[src/rtl/xor_stream_cipher.sv]
// Flow-controlled XOR stream cipher: static, rolling or chained working key,
// one-beat output register, completion flag after the final beat drains.
//
// state    | meaning
// ---------+-------------------------------------------------------------
// ST_IDLE  | waiting for enable; key/shift/mode captured on exit
// ST_RUN   | accepting beats, encrypting into the output register
// ST_DRAIN | last beat accepted, waiting for its handoff
// ST_ABORT | enable dropped mid-run, flushing the pending output beat
// ST_DONE  | stream complete, led_complete high until enable drops
module xor_stream_cipher #(
  parameter int DATA_W  = 8,
  parameter int SHIFT_W = $clog2(DATA_W),
  parameter int CNT_W   = 16
) (
  input  logic               clk,
  input  logic               start_reset,
  input  logic               enable,
  input  logic [1:0]         mode,
  input  logic [SHIFT_W-1:0] shift,
  input  logic [DATA_W-1:0]  key,
  input  logic               s_valid,
  output logic               s_ready,
  input  logic [DATA_W-1:0]  s_data,
  input  logic               s_last,
  output logic               m_valid,
  input  logic               m_ready,
  output logic [DATA_W-1:0]  m_data,
  output logic               m_last,
  output logic               led_complete,
  output logic [CNT_W-1:0]   beat_count
);

  typedef enum logic [2:0] {ST_IDLE, ST_RUN, ST_DRAIN, ST_ABORT, ST_DONE} state_t;

  state_t              state_q, state_d;
  logic [DATA_W-1:0]   kreg_q, kreg_d;
  logic [1:0]          mode_q, mode_d;
  logic [SHIFT_W-1:0]  shift_q, shift_d;
  logic                m_valid_q, m_valid_d;
  logic                m_last_q, m_last_d;
  logic [DATA_W-1:0]   m_data_q, m_data_d;
  logic [CNT_W-1:0]    beat_count_q, beat_count_d;
  logic                accept;
  logic                handoff;

  // Doubling the word lets a plain left shift act as a rotate; n=0 yields x.
  function automatic logic [DATA_W-1:0] rotl(input logic [DATA_W-1:0] x,
                                              input logic [SHIFT_W-1:0] n);
    logic [2*DATA_W-1:0] t;
    t = {x, x} << (int'(n) % DATA_W);
    return t[2*DATA_W-1:DATA_W];
  endfunction

  always_ff @(posedge clk) begin
    if (start_reset) begin
      state_q      <= ST_IDLE;
      kreg_q       <= '0;
      mode_q       <= '0;
      shift_q      <= '0;
      m_valid_q    <= 1'b0;
      m_last_q     <= 1'b0;
      m_data_q     <= '0;
      beat_count_q <= '0;
    end else begin
      state_q      <= state_d;
      kreg_q       <= kreg_d;
      mode_q       <= mode_d;
      shift_q      <= shift_d;
      m_valid_q    <= m_valid_d;
      m_last_q     <= m_last_d;
      m_data_q     <= m_data_d;
      beat_count_q <= beat_count_d;
    end
  end

  always_comb begin
    state_d = state_q;
    case (state_q)
      ST_IDLE:  if (enable) state_d = ST_RUN;
      ST_RUN: begin
        if (accept && s_last)       state_d = ST_DRAIN;
        else if (!enable && !accept) state_d = ST_ABORT;
      end
      ST_DRAIN: if (handoff && m_last_q) state_d = ST_DONE;
      ST_ABORT: if (!m_valid_q || handoff) state_d = ST_IDLE;
      ST_DONE:  if (!enable) state_d = ST_IDLE;
      default:  state_d = ST_IDLE;
    endcase
  end

  always_comb begin
    s_ready      = (state_q == ST_RUN) && (!m_valid_q || m_ready);
    led_complete = (state_q == ST_DONE);
    m_valid      = m_valid_q;
    m_last       = m_last_q;
    m_data       = m_data_q;
    beat_count   = beat_count_q;
  end

  assign accept  = s_ready && s_valid;
  assign handoff = m_valid_q && m_ready;

  always_comb begin
    kreg_d       = kreg_q;
    mode_d       = mode_q;
    shift_d      = shift_q;
    m_valid_d    = m_valid_q;
    m_last_d     = m_last_q;
    m_data_d     = m_data_q;
    beat_count_d = beat_count_q;
    if (state_q == ST_IDLE && enable) begin
      kreg_d       = rotl(key, shift);
      mode_d       = mode;
      shift_d      = shift;
      beat_count_d = '0;
    end
    if (accept) begin
      m_data_d  = s_data ^ kreg_q;
      m_last_d  = s_last;
      m_valid_d = 1'b1;
      if (beat_count_q != {CNT_W{1'b1}})
        beat_count_d = beat_count_q + {{(CNT_W-1){1'b0}}, 1'b1};
      case (mode_q)
        2'd1:    kreg_d = rotl(kreg_q, shift_q);
        2'd2:    kreg_d = s_data ^ kreg_q;
        default: kreg_d = kreg_q;
      endcase
    end else if (handoff) begin
      m_valid_d = 1'b0;
      m_last_d  = 1'b0;
    end
  end

endmodule
[config.mk]
export PLATFORM = ihp-sg13g2
export DESIGN_NAME = xor_stream_cipher
export DESIGN_NICKNAME = d
export VERILOG_FILES = /design/src/rtl/xor_stream_cipher.sv
export SDC_FILE = /design/constraint.sdc
export NUM_CORES = 1
export LEC_CHECK = 0
export ABC_AREA = 0
export BUFFER_PORTS_ARGS = -buffer_cell sg13g2_buf_2
export CORE_UTILIZATION = 63
export DETAILED_ROUTE_END_ITERATION = 7
export HOLD_SLACK_MARGIN = 0.05
export PLACE_DENSITY = 0.85
export RECOVER_POWER = 25
export REMOVE_ABC_BUFFERS = 1
export SLEW_MARGIN = 25
export SYNTH_ARGS = -nofsm -noshare
export SYNTH_HDL_FRONTEND = slang
export SYNTH_SLANG_ARGS = --single-unit
[constraint.sdc]
create_clock -name clk -period 3.3 [get_ports clk]
set_input_delay 0.495 -clock clk [delete_from_list [all_inputs] [get_ports clk]]
set_output_delay 0.495 -clock clk [all_outputs]
set_load 0.03 [all_outputs]
[ihp-sg13g2_excerpts/config.mk]
# From ihp-sg13g2/config.mk (excerpt)
# A value set with ?= is a default, which the design's own settings replace.
export DONT_USE_CELLS += \
sg13g2_lgcp_1 \
sg13g2_sighold \
sg13g2_slgcp_1 \
sg13g2_dfrbp_2
export MIN_ROUTING_LAYER    ?= Metal2
export MAX_ROUTING_LAYER    ?= Metal5
[ihp-sg13g2_excerpts/tech.lef]
# From ihp-sg13g2/lef/sg13g2_tech.lef (excerpt)
LAYER Metal1
  TYPE ROUTING ;
  DIRECTION HORIZONTAL ;
  PITCH 0.42 ;
  WIDTH 0.16 ;
END Metal1
LAYER Metal2
  TYPE ROUTING ;
  DIRECTION VERTICAL ;
  PITCH 0.48 ;
  WIDTH 0.20 ;
END Metal2
LAYER Metal3
  TYPE ROUTING ;
  DIRECTION HORIZONTAL ;
  PITCH 0.42 ;
  WIDTH 0.20 ;
END Metal3
LAYER Metal4
  TYPE ROUTING ;
  DIRECTION VERTICAL ;
  PITCH 0.48 ;
  WIDTH 0.20 ;
END Metal4
LAYER Metal5
  TYPE ROUTING ;
  DIRECTION HORIZONTAL ;
  PITCH 0.42 ;
  WIDTH 0.20 ;
END Metal5
# From ihp-sg13g2/lef/sg13g2_stdcell.lef (excerpt)
SITE CoreSite
  CLASS CORE ;
  SIZE 0.48 BY 3.78 ;
END CoreSite
[ihp-sg13g2_excerpts/setRC.tcl]
# From ihp-sg13g2/setRC.tcl (excerpt)
# Resistance in kohm and capacitance in pF, per um of wire. Final timing uses extracted values instead.
set_layer_rc -layer Metal2 -resistance 2.53519E-03 -capacitance 1.69121E-04
set_layer_rc -layer Metal3 -resistance 1.54329E-03 -capacitance 1.82832E-04
set_layer_rc -layer Metal4 -resistance 6.31424E-04 -capacitance 1.66454E-04
set_layer_rc -layer Metal5 -resistance 6.84051E-04 -capacitance 8.57431E-05
set_wire_rc -signal -resistance 2.07259E-03 -capacitance 1.73072E-04
set_wire_rc -clock -resistance 2.48603E-03 -capacitance 1.44812E-04
[ihp-sg13g2_excerpts/cells.lib]
/* An excerpt, not the whole library; the values are those that the flow read. It holds, for a
   selection of cell families, the type with the most instances after synthesis of the first run.
   Some cells of the worst setup path after synthesis of the first run are included. Some of that
   path's arcs have their delay table, with only the index points near the path's slews and loads.
   Further tables are examples, with their first few index points only. Everything else is left out.
   */
/* ihp-sg13g2/lib/sg13g2_stdcell_typ_1p20V_25C.lib */
library (sg13g2_stdcell_typ_1p20V_25C) {
  delay_model : table_lookup;
  capacitive_load_unit (1,pf);
  leakage_power_unit : "1pW";
  time_unit : "1ns";
  voltage_unit : "1V";
  nom_temperature : 25;
  nom_voltage : 1.2;
  operating_conditions (sg13g2_stdcell_typ_1p20V_25C) {
    process : 1;
    temperature : 25;
    voltage : 1.2;
  }
  lu_table_template (TIMING_DELAY_7x7ds1) {
    variable_1 : input_net_transition;
    variable_2 : total_output_net_capacitance;
  }
  power_lut_template (passive_POWER_7x1ds1) {
    variable_1 : input_transition_time;
  }
  cell (sg13g2_a21oi_1) {
    area : 9.072;
    cell_leakage_power : 114.477;
    pin (Y) {
      direction : "output";
      function : "!((A1*A2)+B1)";
      timing () {
        related_pin : "A1";
        timing_sense : negative_unate;
        timing_type : combinational;
        cell_rise (TIMING_DELAY_7x7ds1) {
          index_1 ("0.0186, 0.0966");
          index_2 ("0.001, 0.0234, 0.039");
          values ( \
            "0.0469102, 0.178703, 0.268736", \
            "0.0726478, 0.211162, 0.301619" \
          );
        }
      }
    }
    pin (A1) {
      direction : "input";
      capacitance : 0.00301392;
    }
    pin (A2) {
      direction : "input";
      capacitance : 0.00304949;
    }
    pin (B1) {
      direction : "input";
      capacitance : 0.00287829;
    }
  }
  cell (sg13g2_and2_2) {
    area : 10.8864;
    pin (X) {
      direction : "output";
      function : "(A*B)";
      timing () {
        related_pin : "A";
        timing_sense : positive_unate;
        timing_type : combinational;
        cell_rise (TIMING_DELAY_7x7ds1) {
          index_1 ("0.0186, 0.0966");
          index_2 ("0.001, 0.0468, 0.078");
          values ( \
            "0.0820807, 0.159907, 0.203916", \
            "0.118442, 0.19711, 0.241118" \
          );
        }
      }
    }
    pin (A) {
      direction : "input";
      capacitance : 0.00253864;
    }
    pin (B) {
      direction : "input";
      capacitance : 0.00255322;
    }
  }
  cell (sg13g2_buf_4) {
    area : 14.5152;
    pin (X) {
      direction : "output";
      function : "A";
      timing () {
        related_pin : "A";
        timing_sense : positive_unate;
        timing_type : combinational;
        cell_fall (TIMING_DELAY_7x7ds1) {
          index_1 ("0.0966, 0.174, 0.3294");
          index_2 ("0.001, 0.0936");
          values ( \
            "0.0998451, 0.165055", \
            "0.124525, 0.191821", \
            "0.159644, 0.231784" \
          );
        }
      }
    }
    pin (A) {
      direction : "input";
      capacitance : 0.00370215;
    }
  }
  cell (sg13g2_buf_8) {
    area : 23.5872;
    pin (X) {
      direction : "output";
      function : "A";
      timing () {
        related_pin : "A";
        timing_sense : positive_unate;
        timing_type : combinational;
        cell_rise (TIMING_DELAY_7x7ds1) {
          index_1 ("0.0186, 0.0966");
          index_2 ("0.001, 0.1872");
          values ( \
            "0.0558704, 0.128711", \
            "0.0936785, 0.167695" \
          );
        }
      }
    }
    pin (A) {
      direction : "input";
      capacitance : 0.00856578;
    }
  }
  cell (sg13g2_dfrbpq_1) {
    area : 48.9888;
    cell_leakage_power : 510.516;
    pin (Q) {
      direction : "output";
      function : "IQ";
    }
    pin (CLK) {
      direction : "input";
      capacitance : 0.00276968;
      internal_power () {
        rise_power (passive_POWER_7x1ds1) {
          index_1 ("0.0186, 0.0966");
          values ( \
            "0.0110468, 0.0106605" \
          );
        }
      }
    }
    pin (D) {
      direction : "input";
      capacitance : 0.00141962;
    }
    pin (RESET_B) {
      direction : "input";
      capacitance : 0.00508666;
    }
    ff (IQ,IQN) {
      clear : "RESET_B'";
      clocked_on : "CLK";
      next_state : "D";
    }
  }
  cell (sg13g2_nand2_1) {
    area : 7.2576;
    cell_leakage_power : 81.2456;
    pin (Y) {
      direction : "output";
      function : "!(A*B)";
    }
    pin (A) {
      direction : "input";
      capacitance : 0.00288593;
    }
    pin (B) {
      direction : "input";
      capacitance : 0.00297812;
    }
  }
  cell (sg13g2_nand4_1) {
    area : 10.8864;
    pin (Y) {
      direction : "output";
      function : "!(A*B*C*D)";
      timing () {
        related_pin : "C";
        timing_sense : negative_unate;
        timing_type : combinational;
        cell_fall (TIMING_DELAY_7x7ds1) {
          index_1 ("0.0186, 0.0966");
          index_2 ("0.001, 0.0234");
          values ( \
            "0.0791897, 0.257114", \
            "0.10484, 0.287102" \
          );
        }
      }
    }
    pin (A) {
      direction : "input";
      capacitance : 0.00287103;
    }
    pin (B) {
      direction : "input";
      capacitance : 0.00301034;
    }
    pin (C) {
      direction : "input";
      capacitance : 0.00302907;
    }
    pin (D) {
      direction : "input";
      capacitance : 0.00299934;
    }
  }
  cell (sg13g2_nor3_1) {
    area : 9.072;
    cell_leakage_power : 95.0841;
    pin (Y) {
      direction : "output";
      function : "!(A+B+C)";
    }
    pin (A) {
      direction : "input";
      capacitance : 0.00301098;
    }
    pin (B) {
      direction : "input";
      capacitance : 0.00302226;
    }
    pin (C) {
      direction : "input";
      capacitance : 0.00289876;
    }
  }
}
# The excerpt's cells in the synthesized netlist of the first run

Cells by type:

| library cell     | count | area (um^2) |
|---|---|---|
| dfrbpq_1         | 42    | 2057.5 |
| a21oi_1          | 37    | 335.7 |
| nor3_1           | 34    | 308.4 |
| nand2_1          | 22    | 159.7 |
| buf_4            | 7     | 101.6 |
| nand4_1          | 7     | 76.2 |
| buf_8            | 3     | 70.8 |
| and2_2           | 1     | 10.9 |
| other types (31) | 193   | 2449.3 |
| total            | 346   | 5570.0 |

# Worst setup path after synthesis of the first run, arc by arc

OpenSTA, ideal clock, no wires.

Path type: input -> register
Input arrival: 0.4950 ns

Arc by arc:

| library cell | pins     | transitions  | input transition (ns) | load capacitance (pF) | arc delay (ns) | arrival at the output (ns) |
|---|---|---|---|---|---|---|
| nand2b_2     | A_N -> Y | rise -> rise | 0.0000                | 0.0201                | 0.0870         | 0.5820 |
| and4_1       | C -> X   | rise -> rise | 0.0697                | 0.0087                | 0.1829         | 0.7649 |
| buf_8        | A -> X   | rise -> rise | 0.0612                | 0.0235                | 0.0854         | 0.8503 |
| and2_2       | A -> X   | rise -> rise | 0.0272                | 0.0149                | 0.1097         | 0.9600 |
| nand4_1      | C -> Y   | rise -> fall | 0.0499                | 0.0036                | 0.1099         | 1.0699 |
| buf_4        | A -> X   | fall -> fall | 0.0972                | 0.0274                | 0.1186         | 1.1886 |
| a21oi_1      | A1 -> Y  | fall -> rise | 0.0378                | 0.0014                | 0.0557         | 1.2442 |

Arrival: 1.2442 ns
Data required time: 3.1738 ns
Setup slack: 1.9296 ns

==> results.yml, run 1 <==
clock_tree:
  clkSinkCount: 42
  insertion_delay_ns: 0.24
  path_clk_slew_ns: 0.04
  clockBufferDepth: 2
  cts_setup_buffers: 0
  cts_resized: 0
  hold_buffers: 0
  cts_tree: "done"
  clock-root-buffer: "buf_4"
  h-tree-depth: 3
  cts_buffers: 9
worst_setup_path:
  cp.arrival_ns: 1.85
  worstSetupEndpoint: "kreg_q[6]"
  r2r_slack_ns: 1.67
  critPathMaxFanout: 8
  reg2regPathDepth: 8
  critPathLaunchType: "primary input"
  criticalPathCategory: "in -> reg"
  reg2reg_to: "kreg_q[6]"
  crit_start: "m_ready"
  r2r-start: "state_q[2]"
  end_kind: "flop"
  cp.required_ns: 3.41
logic_synthesis:
  ys_seq_area_frac: 0.369
  ys.flop_type: "dfrbpq_1"
  synth_xor_area_frac: 0.0261
  synth.avg_cell_area_um2: 16.1
  synth_comb_area_leader: "simple AND/OR/NAND/NOR gates"
  ys_warn_count: 1
  ys_types: 39
  ys_ff_latch: 42
  synth-simple-area-share: 0.263
  muxShareOfSynthArea: 0.146
  synth_compound_area_frac: 0.132
  synthCells: 346
  synth_area_mm2: 0.00557
grt:
  grt_pass1_vias: 2924
  grtUsageTotal: 0.0928
  antenna_found_initial: 0
  grt.overflow.total: 0
  grt_max_degree: 9
  grt_pass1_wl_um: 17600
outcome:
  outcome: "finished, final reports clean"
timing:
  rsz0062_at_grt: "no"
  fmax_mhz: 574
  drv_slew: 0
  slew_headroom: 0.861
  setup_viol: 0
  hold_ws_ns: 0.311
  fin_crit_ns: 1.74
  worst_clock_skew_ns: 0.00784
  finalSetupTns_ns: 0
  finalCritPeriodShare: 0.528
  hold_violations: 0
  drv_fanout: 0
  tightest_slew_ns: 0.349
routing:
  wl_metal3_um: 4660
  drt-pass1-iter-count: 4
  top_layer_used: "Metal5"
  viasPerCell: 6.36
  wl_per_cell_um: 23.6
  drt_iter0_markers: 224
  metal2_length_um: 5560
  metal4_length_um: 658
  vias: 2931
  ant_nets: 0
  drt-total-wl_um: 10900
  route.detailed.drc: 0
finish:
  n_antenna_cell: 0
  finalInstanceArea_mm2: 0.00642
  layout_common_cells: "buf_1, dfrbpq_1, tiehi, buf_2, a21oi_1"
  fin_nets: 484
  layout_commonest_cell: "buf_1"
  layout.cells.non_filler: 461
  n_fill_cell: 413
  drive_gt1_frac: 0.121
  syn_to_final_growth_pct: 15.2
floorplan:
  coreArea_mm2: 0.00849
  ioPinCount: 55
  start_util: 0.656
  fp.dieH_um: 129
  row_count: 24
  die_w_um: 129
  die_area_mm2: 0.0166
  num_tap_cells: 0
place:
  io_buffers: 54
  place_inst: 446
  gp_congestion: 0.505
  placed_area_mm2: 0.00629
  dp_hpwl_um: 8540
pwr:
  ir_drop_uv: 2100
  power_leakage_nw: 155
  p_total_mw: 1.34
  p_per_area_mw_per_mm2: 208
hold_path:
  hold_path_class: "reg -> reg"
  hp-start: "shift_q[0]"
flow_run:
  cap_violations: 0
[flip-flops by register name, indices dropped and copies added, names as in the netlist]
name	cells
kreg_q	8
beat_count	16
m_last	1
state_q	3
mode_q	2
m_data	8
shift_q	3
m_valid	1
[power by group]
group          total (mW)  internal [mW]  switching, mW
Sequential          0.780          0.747         0.0332
Clock               0.229          0.106          0.124
Combinational       0.327          0.147          0.180
Total                1.34          0.999          0.337
[worst min-delay path by stage]
stage / to / slack (ns) / cells after the start
3_3_place_gp: shift_q[1] / 0.29 / 2
2_1_floorplan: mode_q[1] / 0.30 / 2
4_1_cts: shift_q[1] / 0.31 / 2
5_1_grt: shift_q[1] / 0.33 / 2
3_5_place_dp: shift_q[1] / 0.30 / 2
6_report: shift_q[0] / 0.31 / 2
[layer usage]
layer / vias to the layer above / track usage
Metal4: 4 / 0.00776
Metal1: 1498 / -
Metal5: - / 0
Metal3: 122 / 0.141
Metal2: 1307 / 0.234
[synthesized netlist by cell type (7+ instances only)]
cell | n | area [um2]
dfrbpq_1 | 42 | 2060
a21oi_1 | 37 | 336
nor3_1 | 34 | 308
nor2_1 | 29 | 210
nand2_1 | 22 | 160
mux4_1 | 16 | 610
o21ai_1 | 16 | 145
and2_1 | 12 | 109
nor4_1 | 12 | 131
buf_1 | 11 | 79.8
mux2_1 | 10 | 181
a21o_1 | 9 | 114
inv_1 | 9 | 49.0
xor2_1 | 9 | 131
nand3_1 | 8 | 72.6
buf_4 | 7 | 102
nand4_1 | 7 | 76.2
[cell families (layout without fill, tap and decap cells)]
family | Yosys count | in the layout
AO/OA/AOI/OAI | 73 | 73
XOR/XNOR | 10 | 10
buffers and inverters | 35 | 109
flip-flops | 42 | 42
multiplexers | 27 | 27
other | 1 | 42
AND/OR/NAND/NOR | 158 | 158
[final cells by class]
class | instances | area (um2) | area share
multi-input combinational | 268 | 3150 | 0.492
tie | 42 | 305 | 0.0475
inverter | 9 | 49.0 | 0.00764
clock inverter | 6 | 32.7 | 0.00509
timing repair buffer | 85 | 688 | 0.107
clock buffer | 9 | 131 | 0.0204
sequential | 42 | 2060 | 0.321
[critical path, cell delays in order]
cell and delay, ns:
buf_1 0.06, nand2b_1 0.14, and4_1 0.30, buf_1 0.18, buf_1 0.18, buf_1 0.16
nor3_1 0.07, or4_1 0.19, o21ai_1 0.08
[metrics by stage]
step	utilization	setup WS, ns
floorplan	-	1.08
CTS	0.759	1.61
finish	0.756	1.56
global route	0.756	1.45
global placement	0.740	1.45
detailed placement	0.740	1.38
(Power assumes the default switching activity.)
==> run 2: changes to the inputs <==
--- a/config.mk
+++ b/config.mk
@@ -7,10 +7,10 @@
 export LEC_CHECK = 0
 export ABC_AREA = 0
 export BUFFER_PORTS_ARGS = -buffer_cell sg13g2_buf_2
-export CORE_UTILIZATION = 63
+export CORE_UTILIZATION = 58
 export DETAILED_ROUTE_END_ITERATION = 7
 export HOLD_SLACK_MARGIN = 0.05
-export PLACE_DENSITY = 0.85
+export PLACE_DENSITY = 0.79
 export RECOVER_POWER = 25
 export REMOVE_ABC_BUFFERS = 1
 export SLEW_MARGIN = 25
==> constraint.sdc (replaced) <==
create_clock -name clk -period 1.7 [get_ports clk]
set_input_delay 0.255 -clock clk [delete_from_list [all_inputs] [get_ports clk]]
set_output_delay 0.255 -clock clk [all_outputs]
set_load 0.03 [all_outputs]
==> run 2 against run 1 <==
Against the previous run:
- worst setup slack lost 1.3 ns
- hold slack lost 0.11 ns
- routed wire length shrank 0.28%
- count of clock-buffer cells in the layout is the same
- final area grew 0.48%
- first-iteration DRC count grew 23%
- critical path type is now reg -> reg
- register-to-register slack lost 1.4 ns
- die area grew 6.2%
- final cell count grew 0.87%
- power grew 94%
- clock skew shrank 0.0037 ns
==> results.yml, run 2 (synthesized netlist as in run 1, its figures left out) <==
finish:
  layout_common_cells: "buf_1, dfrbpq_1, tiehi, buf_2, a21oi_1"
  fin_nets: 488
  drive_gt1_frac: 0.123
  utilization: 0.700
  n_antenna_cell: 0
  n_fill_cell: 482
  seqCellArea_mm2: 0.00206
  largest_register_ffs: 16
  syn_to_final_growth_pct: 15.7
  multi_input_area_mm2: 0.00315
  layout_commonest_cell: "buf_1"
worst_setup_path:
  crit_top_cell: "nand4_1"
  critPathLaunchType: "flop"
  criticalPathCategory: "reg -> reg"
  end_kind: "flop"
  cpMaxStageDelayCell: "nand4_1"
  cp_cell_sequence: "nand4_1, nor3_2, and2_2, nand4_1, buf_1, a21oi_1"
  cp.required_ns: 1.79
  cpPeakStageDelay_ns: 0.25
  r2r_slack_ns: 0.26
  cp.arrival_ns: 1.53
  critPathMaxFanout: 8
floorplan:
  start_util: 0.605
  die_area_mm2: 0.0177
  row_count: 25
  fp.dieH_um: 133
  ioPinCount: 55
  coreArea_mm2: 0.00921
  die_w_um: 133
  num_tap_cells: 0
timing:
  slew_headroom: 0.866
  drv_fanout: 0
  finalCritPeriodShare: 0.847
  fmax_mhz: 695
  rsz0062_at_grt: "no"
  hold_violations: 0
  fin_crit_ns: 1.44
  drv_slew: 0
  tightest_slew_ns: 0.335
  setup_viol: 0
  worst_clock_skew_ns: 0.00415
  hold_ws_ns: 0.206
  worst_slack_ns: 0.260
place:
  gp_congestion: 0.490
  io_buffers: 54
  dp_hpwl_um: 8670
  place_ws_ns: 0.234
flow_run:
  cap_violations: 0
outcome:
  outcome: "finished, final reports clean"
routing:
  viasPerCell: 6.20
  route.detailed.drc: 0
  vias: 2883
  ant_nets: 0
  drt_iter0_markers: 275
  drt-pass1-iter-count: 4
  wl_per_cell_um: 23.4
  drt-total-wl_um: 10900
pwr:
  power_leakage_nw: 193
  p_total_mw: 2.59
  ir_drop_uv: 6410
  p_per_area_mw_per_mm2: 402
grt:
  grt.overflow.total: 0
  grt_pass1_wl_um: 17600
  grt_pass1_vias: 2809
  grtUsageTotal: 0.0866
  grt_max_degree: 9
  antenna_found_initial: 0
clock_tree:
  insertion_delay_ns: 0.22
  h-tree-depth: 3
  clkSinkCount: 42
  cts_resized: 0
  cts_buffers: 9
  clock-root-buffer: "buf_4"
  path_clk_slew_ns: 0.05
  cts_setup_buffers: 0
  hold_buffers: 0
  cts_tree: "done"
  clockBufferDepth: 2
hold_path:
  hold_path_class: "in -> reg"
[run 2: cell types whose count changed in the layout (fill, tap and decap cells not counted)]
cell | before | now
buf_2 | 39 | 40
buf_1 | 46 | 49
[run 2: worst paths after layout]
path	to	cells after the start	start
worst max-delay path	beat_count[3]	6	beat_count[3]
worst max register to register	beat_count[3]	6	beat_count[3]
worst min register to register	m_data[4]	2	m_data[4]
worst min-delay path	mode_q[0]	3	mode[0]
[run 2: routing by layer]
metal	vias up	wire, um	GRT usage
Metal3	98	4330	0.119
Metal1	1512	-	-
Metal4	3	614	0.00107
Metal5	-	29	0
Metal2	1270	5900	0.242
[run 2: layout make-up]
cell class	count	share of cell area
clock buffers	9	0.0203
multi-input cells	268	0.489
flip-flops and latches	42	0.319
tie cells	42	0.0473
inverters	9	0.00760
clock inverters	6	0.00507
repair buffers	89	0.111
[run 2: critical path: cells and delay by family (launching register included)]
family / cells / cell delay [ns]
compound gates: 1 / 0.11
buf+inv: 1 / 0.20
flops: 1 / 0.24
simple gates: 4 / 0.77
[run 2: through the flow]
step,cell area (um2),setup TNS (ns),std cells
after detailed placement,6320,0,450
final,6450,0,465
after CTS,6480,0,465
after floorplan,5570,-4.02,361
after global placement,6320,0,450
after global routing,6450,0,465
[run 2: report_power, final]
part / internal [mW] / switching (mW)
clock: 0.206 / 0.240
sequential: 1.45 / 0.0680
combinational: 0.288 / 0.343
==> run 3: changes to the inputs <==
--- a/config.mk
+++ b/config.mk
@@ -5,12 +5,12 @@
 export SDC_FILE = /design/constraint.sdc
 export NUM_CORES = 1
 export LEC_CHECK = 0
-export ABC_AREA = 0
+export ABC_AREA = 1
 export BUFFER_PORTS_ARGS = -buffer_cell sg13g2_buf_2
-export CORE_UTILIZATION = 58
+export CORE_UTILIZATION = 52
 export DETAILED_ROUTE_END_ITERATION = 7
 export HOLD_SLACK_MARGIN = 0.05
-export PLACE_DENSITY = 0.79
+export PLACE_DENSITY = 0.76
 export RECOVER_POWER = 25
 export REMOVE_ABC_BUFFERS = 1
 export SLEW_MARGIN = 25
==> constraint.sdc (replaced) <==
create_clock -name clk -period 1.3 [get_ports clk]
set_input_delay 0.195 -clock clk [delete_from_list [all_inputs] [get_ports clk]]
set_output_delay 0.195 -clock clk [all_outputs]
set_load 0.03 [all_outputs]
==> run 3 against run 2 <==
Against the previous run:
- the flow now finishes with violations (negative setup slack)
- global-route usage down 0.20 points
- clock skew up 0.0010 ns
- final cell count up 16%
- critical path depth up 5
- power up 71%
- count of clock-buffer cells in the layout unchanged
- largest power group unchanged
==> results.yml, run 3 <==
pwr:
  p_total_mw: 4.44
  ir_drop_uv: 8450
  power_leakage_nw: 202
  p_per_area_mw_per_mm2: 683
timing:
  hold_violations: 0
  fin_crit_ns: 1.34
  worst_clock_skew_ns: 0.00519
  worst_slack_ns: -0.0449
  finalCritPeriodShare: 1.03
  setup_viol: 17
  tightest_slew_ns: 0.291
  fmax_mhz: 744
  hold_ws_ns: 0.135
  drv_fanout: 0
  rsz0062_at_grt: "yes"
  drv_slew: 0
  slew_headroom: 0.884
  finalSetupTns_ns: -0.485
routing:
  viasPerCell: 5.49
  wl_per_cell_um: 20.4
  vias: 2969
  metal4_length_um: 437
  route.detailed.drc: 0
  metal2_length_um: 6120
  wl_metal3_um: 4440
  ant_nets: 0
  drt_iter0_markers: 197
  drt-total-wl_um: 11000
  drt-pass1-iter-count: 4
grt:
  antenna_found_initial: 0
  grt_pass1_wl_um: 17300
  grt.overflow.total: 0
  grtUsageTotal: 0.0846
  grt_pass1_vias: 2860
  grt_max_degree: 9
clock_tree:
  clkSinkCount: 42
  insertion_delay_ns: 0.23
  h-tree-depth: 3
  hold_buffers: 0
  path_clk_slew_ns: 0.05
  cts_tree: "done"
  cts_buffers: 9
  clock-root-buffer: "buf_4"
  clockBufferDepth: 2
finish:
  layout_common_cells: "buf_1, nand2_1, a21oi_1, buf_2, o21ai_1"
  drive_gt1_frac: 0.170
  layout_commonest_cell: "buf_1"
  largest_register_ffs: 16
  syn_to_final_growth_pct: 27.2
  fin_nets: 564
  n_antenna_cell: 0
  n_fill_cell: 494
  finalInstanceArea_mm2: 0.00649
logic_synthesis:
  synth_area_mm2: 0.00510
  ys_types: 27
  yosysMostFrequentCell: "nand2_1"
  ys_warn_count: 1
  synth.avg_cell_area_um2: 13.4
  ys_ff_latch: 42
  ys.flop_type: "dfrbpq_1"
  ys_seq_area_frac: 0.403
  synth_area_leaders: "dfrbpq_1, a21oi_1, nand2_1"
  synthCells: 381
  yosys.area.top_type: "dfrbpq_1"
  synth_commonest_cells: "nand2_1, a21oi_1, o21ai_1"
  synth_top_area_share: 0.403
worst_setup_path:
  cpMaxStageDelayCell: "dfrbpq_1"
  crit_top_cell: "nand2_1"
  cpPeakStageDelay_ns: 0.20
  critPathMaxFanout: 3
  cp.arrival_ns: 1.44
  crit_buf_inv: 1
  r2r_slack_ns: -0.04
  cp.required_ns: 1.40
  cp_cell_sequence: "nand3_1, nor3_2, nand4_1, nor3_2, buf_2, nand4_1, nand2_1, nand2_1, nand2_1, nand2_1, a21oi_1"
  cp_top_family: "simple AND/OR/NAND/NOR gates"
  end_kind: "flop"
  criticalPathCategory: "reg -> reg"
  critPathLaunchType: "flop"
floorplan:
  fp.dieH_um: 134
  row_count: 25
  die_w_um: 134
  ioPinCount: 55
  num_tap_cells: 0
  start_util: 0.549
  die_area_mm2: 0.0180
  coreArea_mm2: 0.00930
place:
  io_buffers: 54
  placed_area_mm2: 0.00617
  gp_congestion: 0.473
  dp_hpwl_um: 8560
flow_run:
  cap_violations: 0
outcome:
  outcome: "complete, but fails checks"
  violations: "negative setup slack"
hold_path:
  hold_path_class: "in -> reg"
run 3: cell count changes in the layout (fill, tap and decap cells not counted), sizes merged, moves of 9 or more:
| cell | before | now |
|---|---|---|
| nor2 | 31 | 22 |
| buf | 98 | 130 |
| nor4 | 12 | 0 |
| mux4 | 16 | 0 |
| nand2 | 23 | 69 |
| o21ai | 16 | 49 |
| xnor2 | 1 | 10 |
| nand2b | 5 | 16 |
| nor3 | 35 | 2 |
| and2 | 13 | 0 |
| a21oi | 38 | 68 |
| inv | 15 | 42 |
run 3: report_power, final:
part	switching [mW]	total (mW)	internal, mW
Clock	0.314	0.583	0.269
Sequential	0.133	2.22	2.08
Combinational	1.03	1.64	0.610
Total	1.47	4.44	2.96
run 3: final timing paths:
kind | startpoint | end | cells past startpoint
worst max-delay path | beat_count[0] | beat_count[14] | 11
worst max register to register | beat_count[0] | beat_count[14] | 11
worst min-delay path | start_reset | beat_count[15] | 2
worst min register to register | m_data[3] | m_data[3] | 2
run 3: layout make-up:
cell class | instances | area [um2] | area share
clock buffers | 9 | 131 | 0.0201
clock inverters | 6 | 32.7 | 0.00503
tie cells | 42 | 305 | 0.0469
repair buffers | 121 | 1020 | 0.157
multi-input cells | 285 | 2750 | 0.423
flip-flops and latches | 42 | 2060 | 0.317
inverters | 36 | 200 | 0.0307
run 3: stage by stage:
stage,worst slack (ns),util,instances
6_report,-0.0449,0.698,541
5_1_grt,-0.161,0.698,541
4_1_cts,0.00209,0.689,534
3_5_place_dp,-0.0599,0.663,509
3_3_place_gp,0.0140,0.663,509
2_1_floorplan,-0.971,-,405
run 3: repair_timing:
| action | 4_1_cts | 5_1_grt |
|---|---|---|
| resized for setup | 4 | 16 |
| pin swaps | 0 | 4 |
| setup endpoints to repair | 8 | 31 |
| setup buffers | 10 | 8 |
run 3: logic make-up (layout without fill, tap and decap cells):
kind of cell,count (synthesis),count (layout),synth area share
AO/OA/AOI/OAI,135,135,0.263
AND/OR/NAND/NOR,130,130,0.207
buffers and inverters,53,172,0.0640
flip-flops,42,42,0.403
XOR/XNOR,14,14,0.0398
multiplexers,6,6,0.0213
other,1,42,0.00142
run 3: routing by layer:
metal,GRT usage,part of all wire
Metal2,0.225,0.56
Metal3,0.123,0.40
Metal4,0.00262,0.040
Metal5,0,0.0022
run 3: worst reg2reg max path, stage by stage (launching register included):
cell and delay (ns):
dfrbpq_1 0.20, nand3_1 0.13, nor3_2 0.12, nand4_1 0.15, nor3_2 0.13, buf_2 0.12, nand4_1 0.12, nand2_1 0.06
nand2_1 0.05, nand2_1 0.04, nand2_1 0.05, a21oi_1 0.07
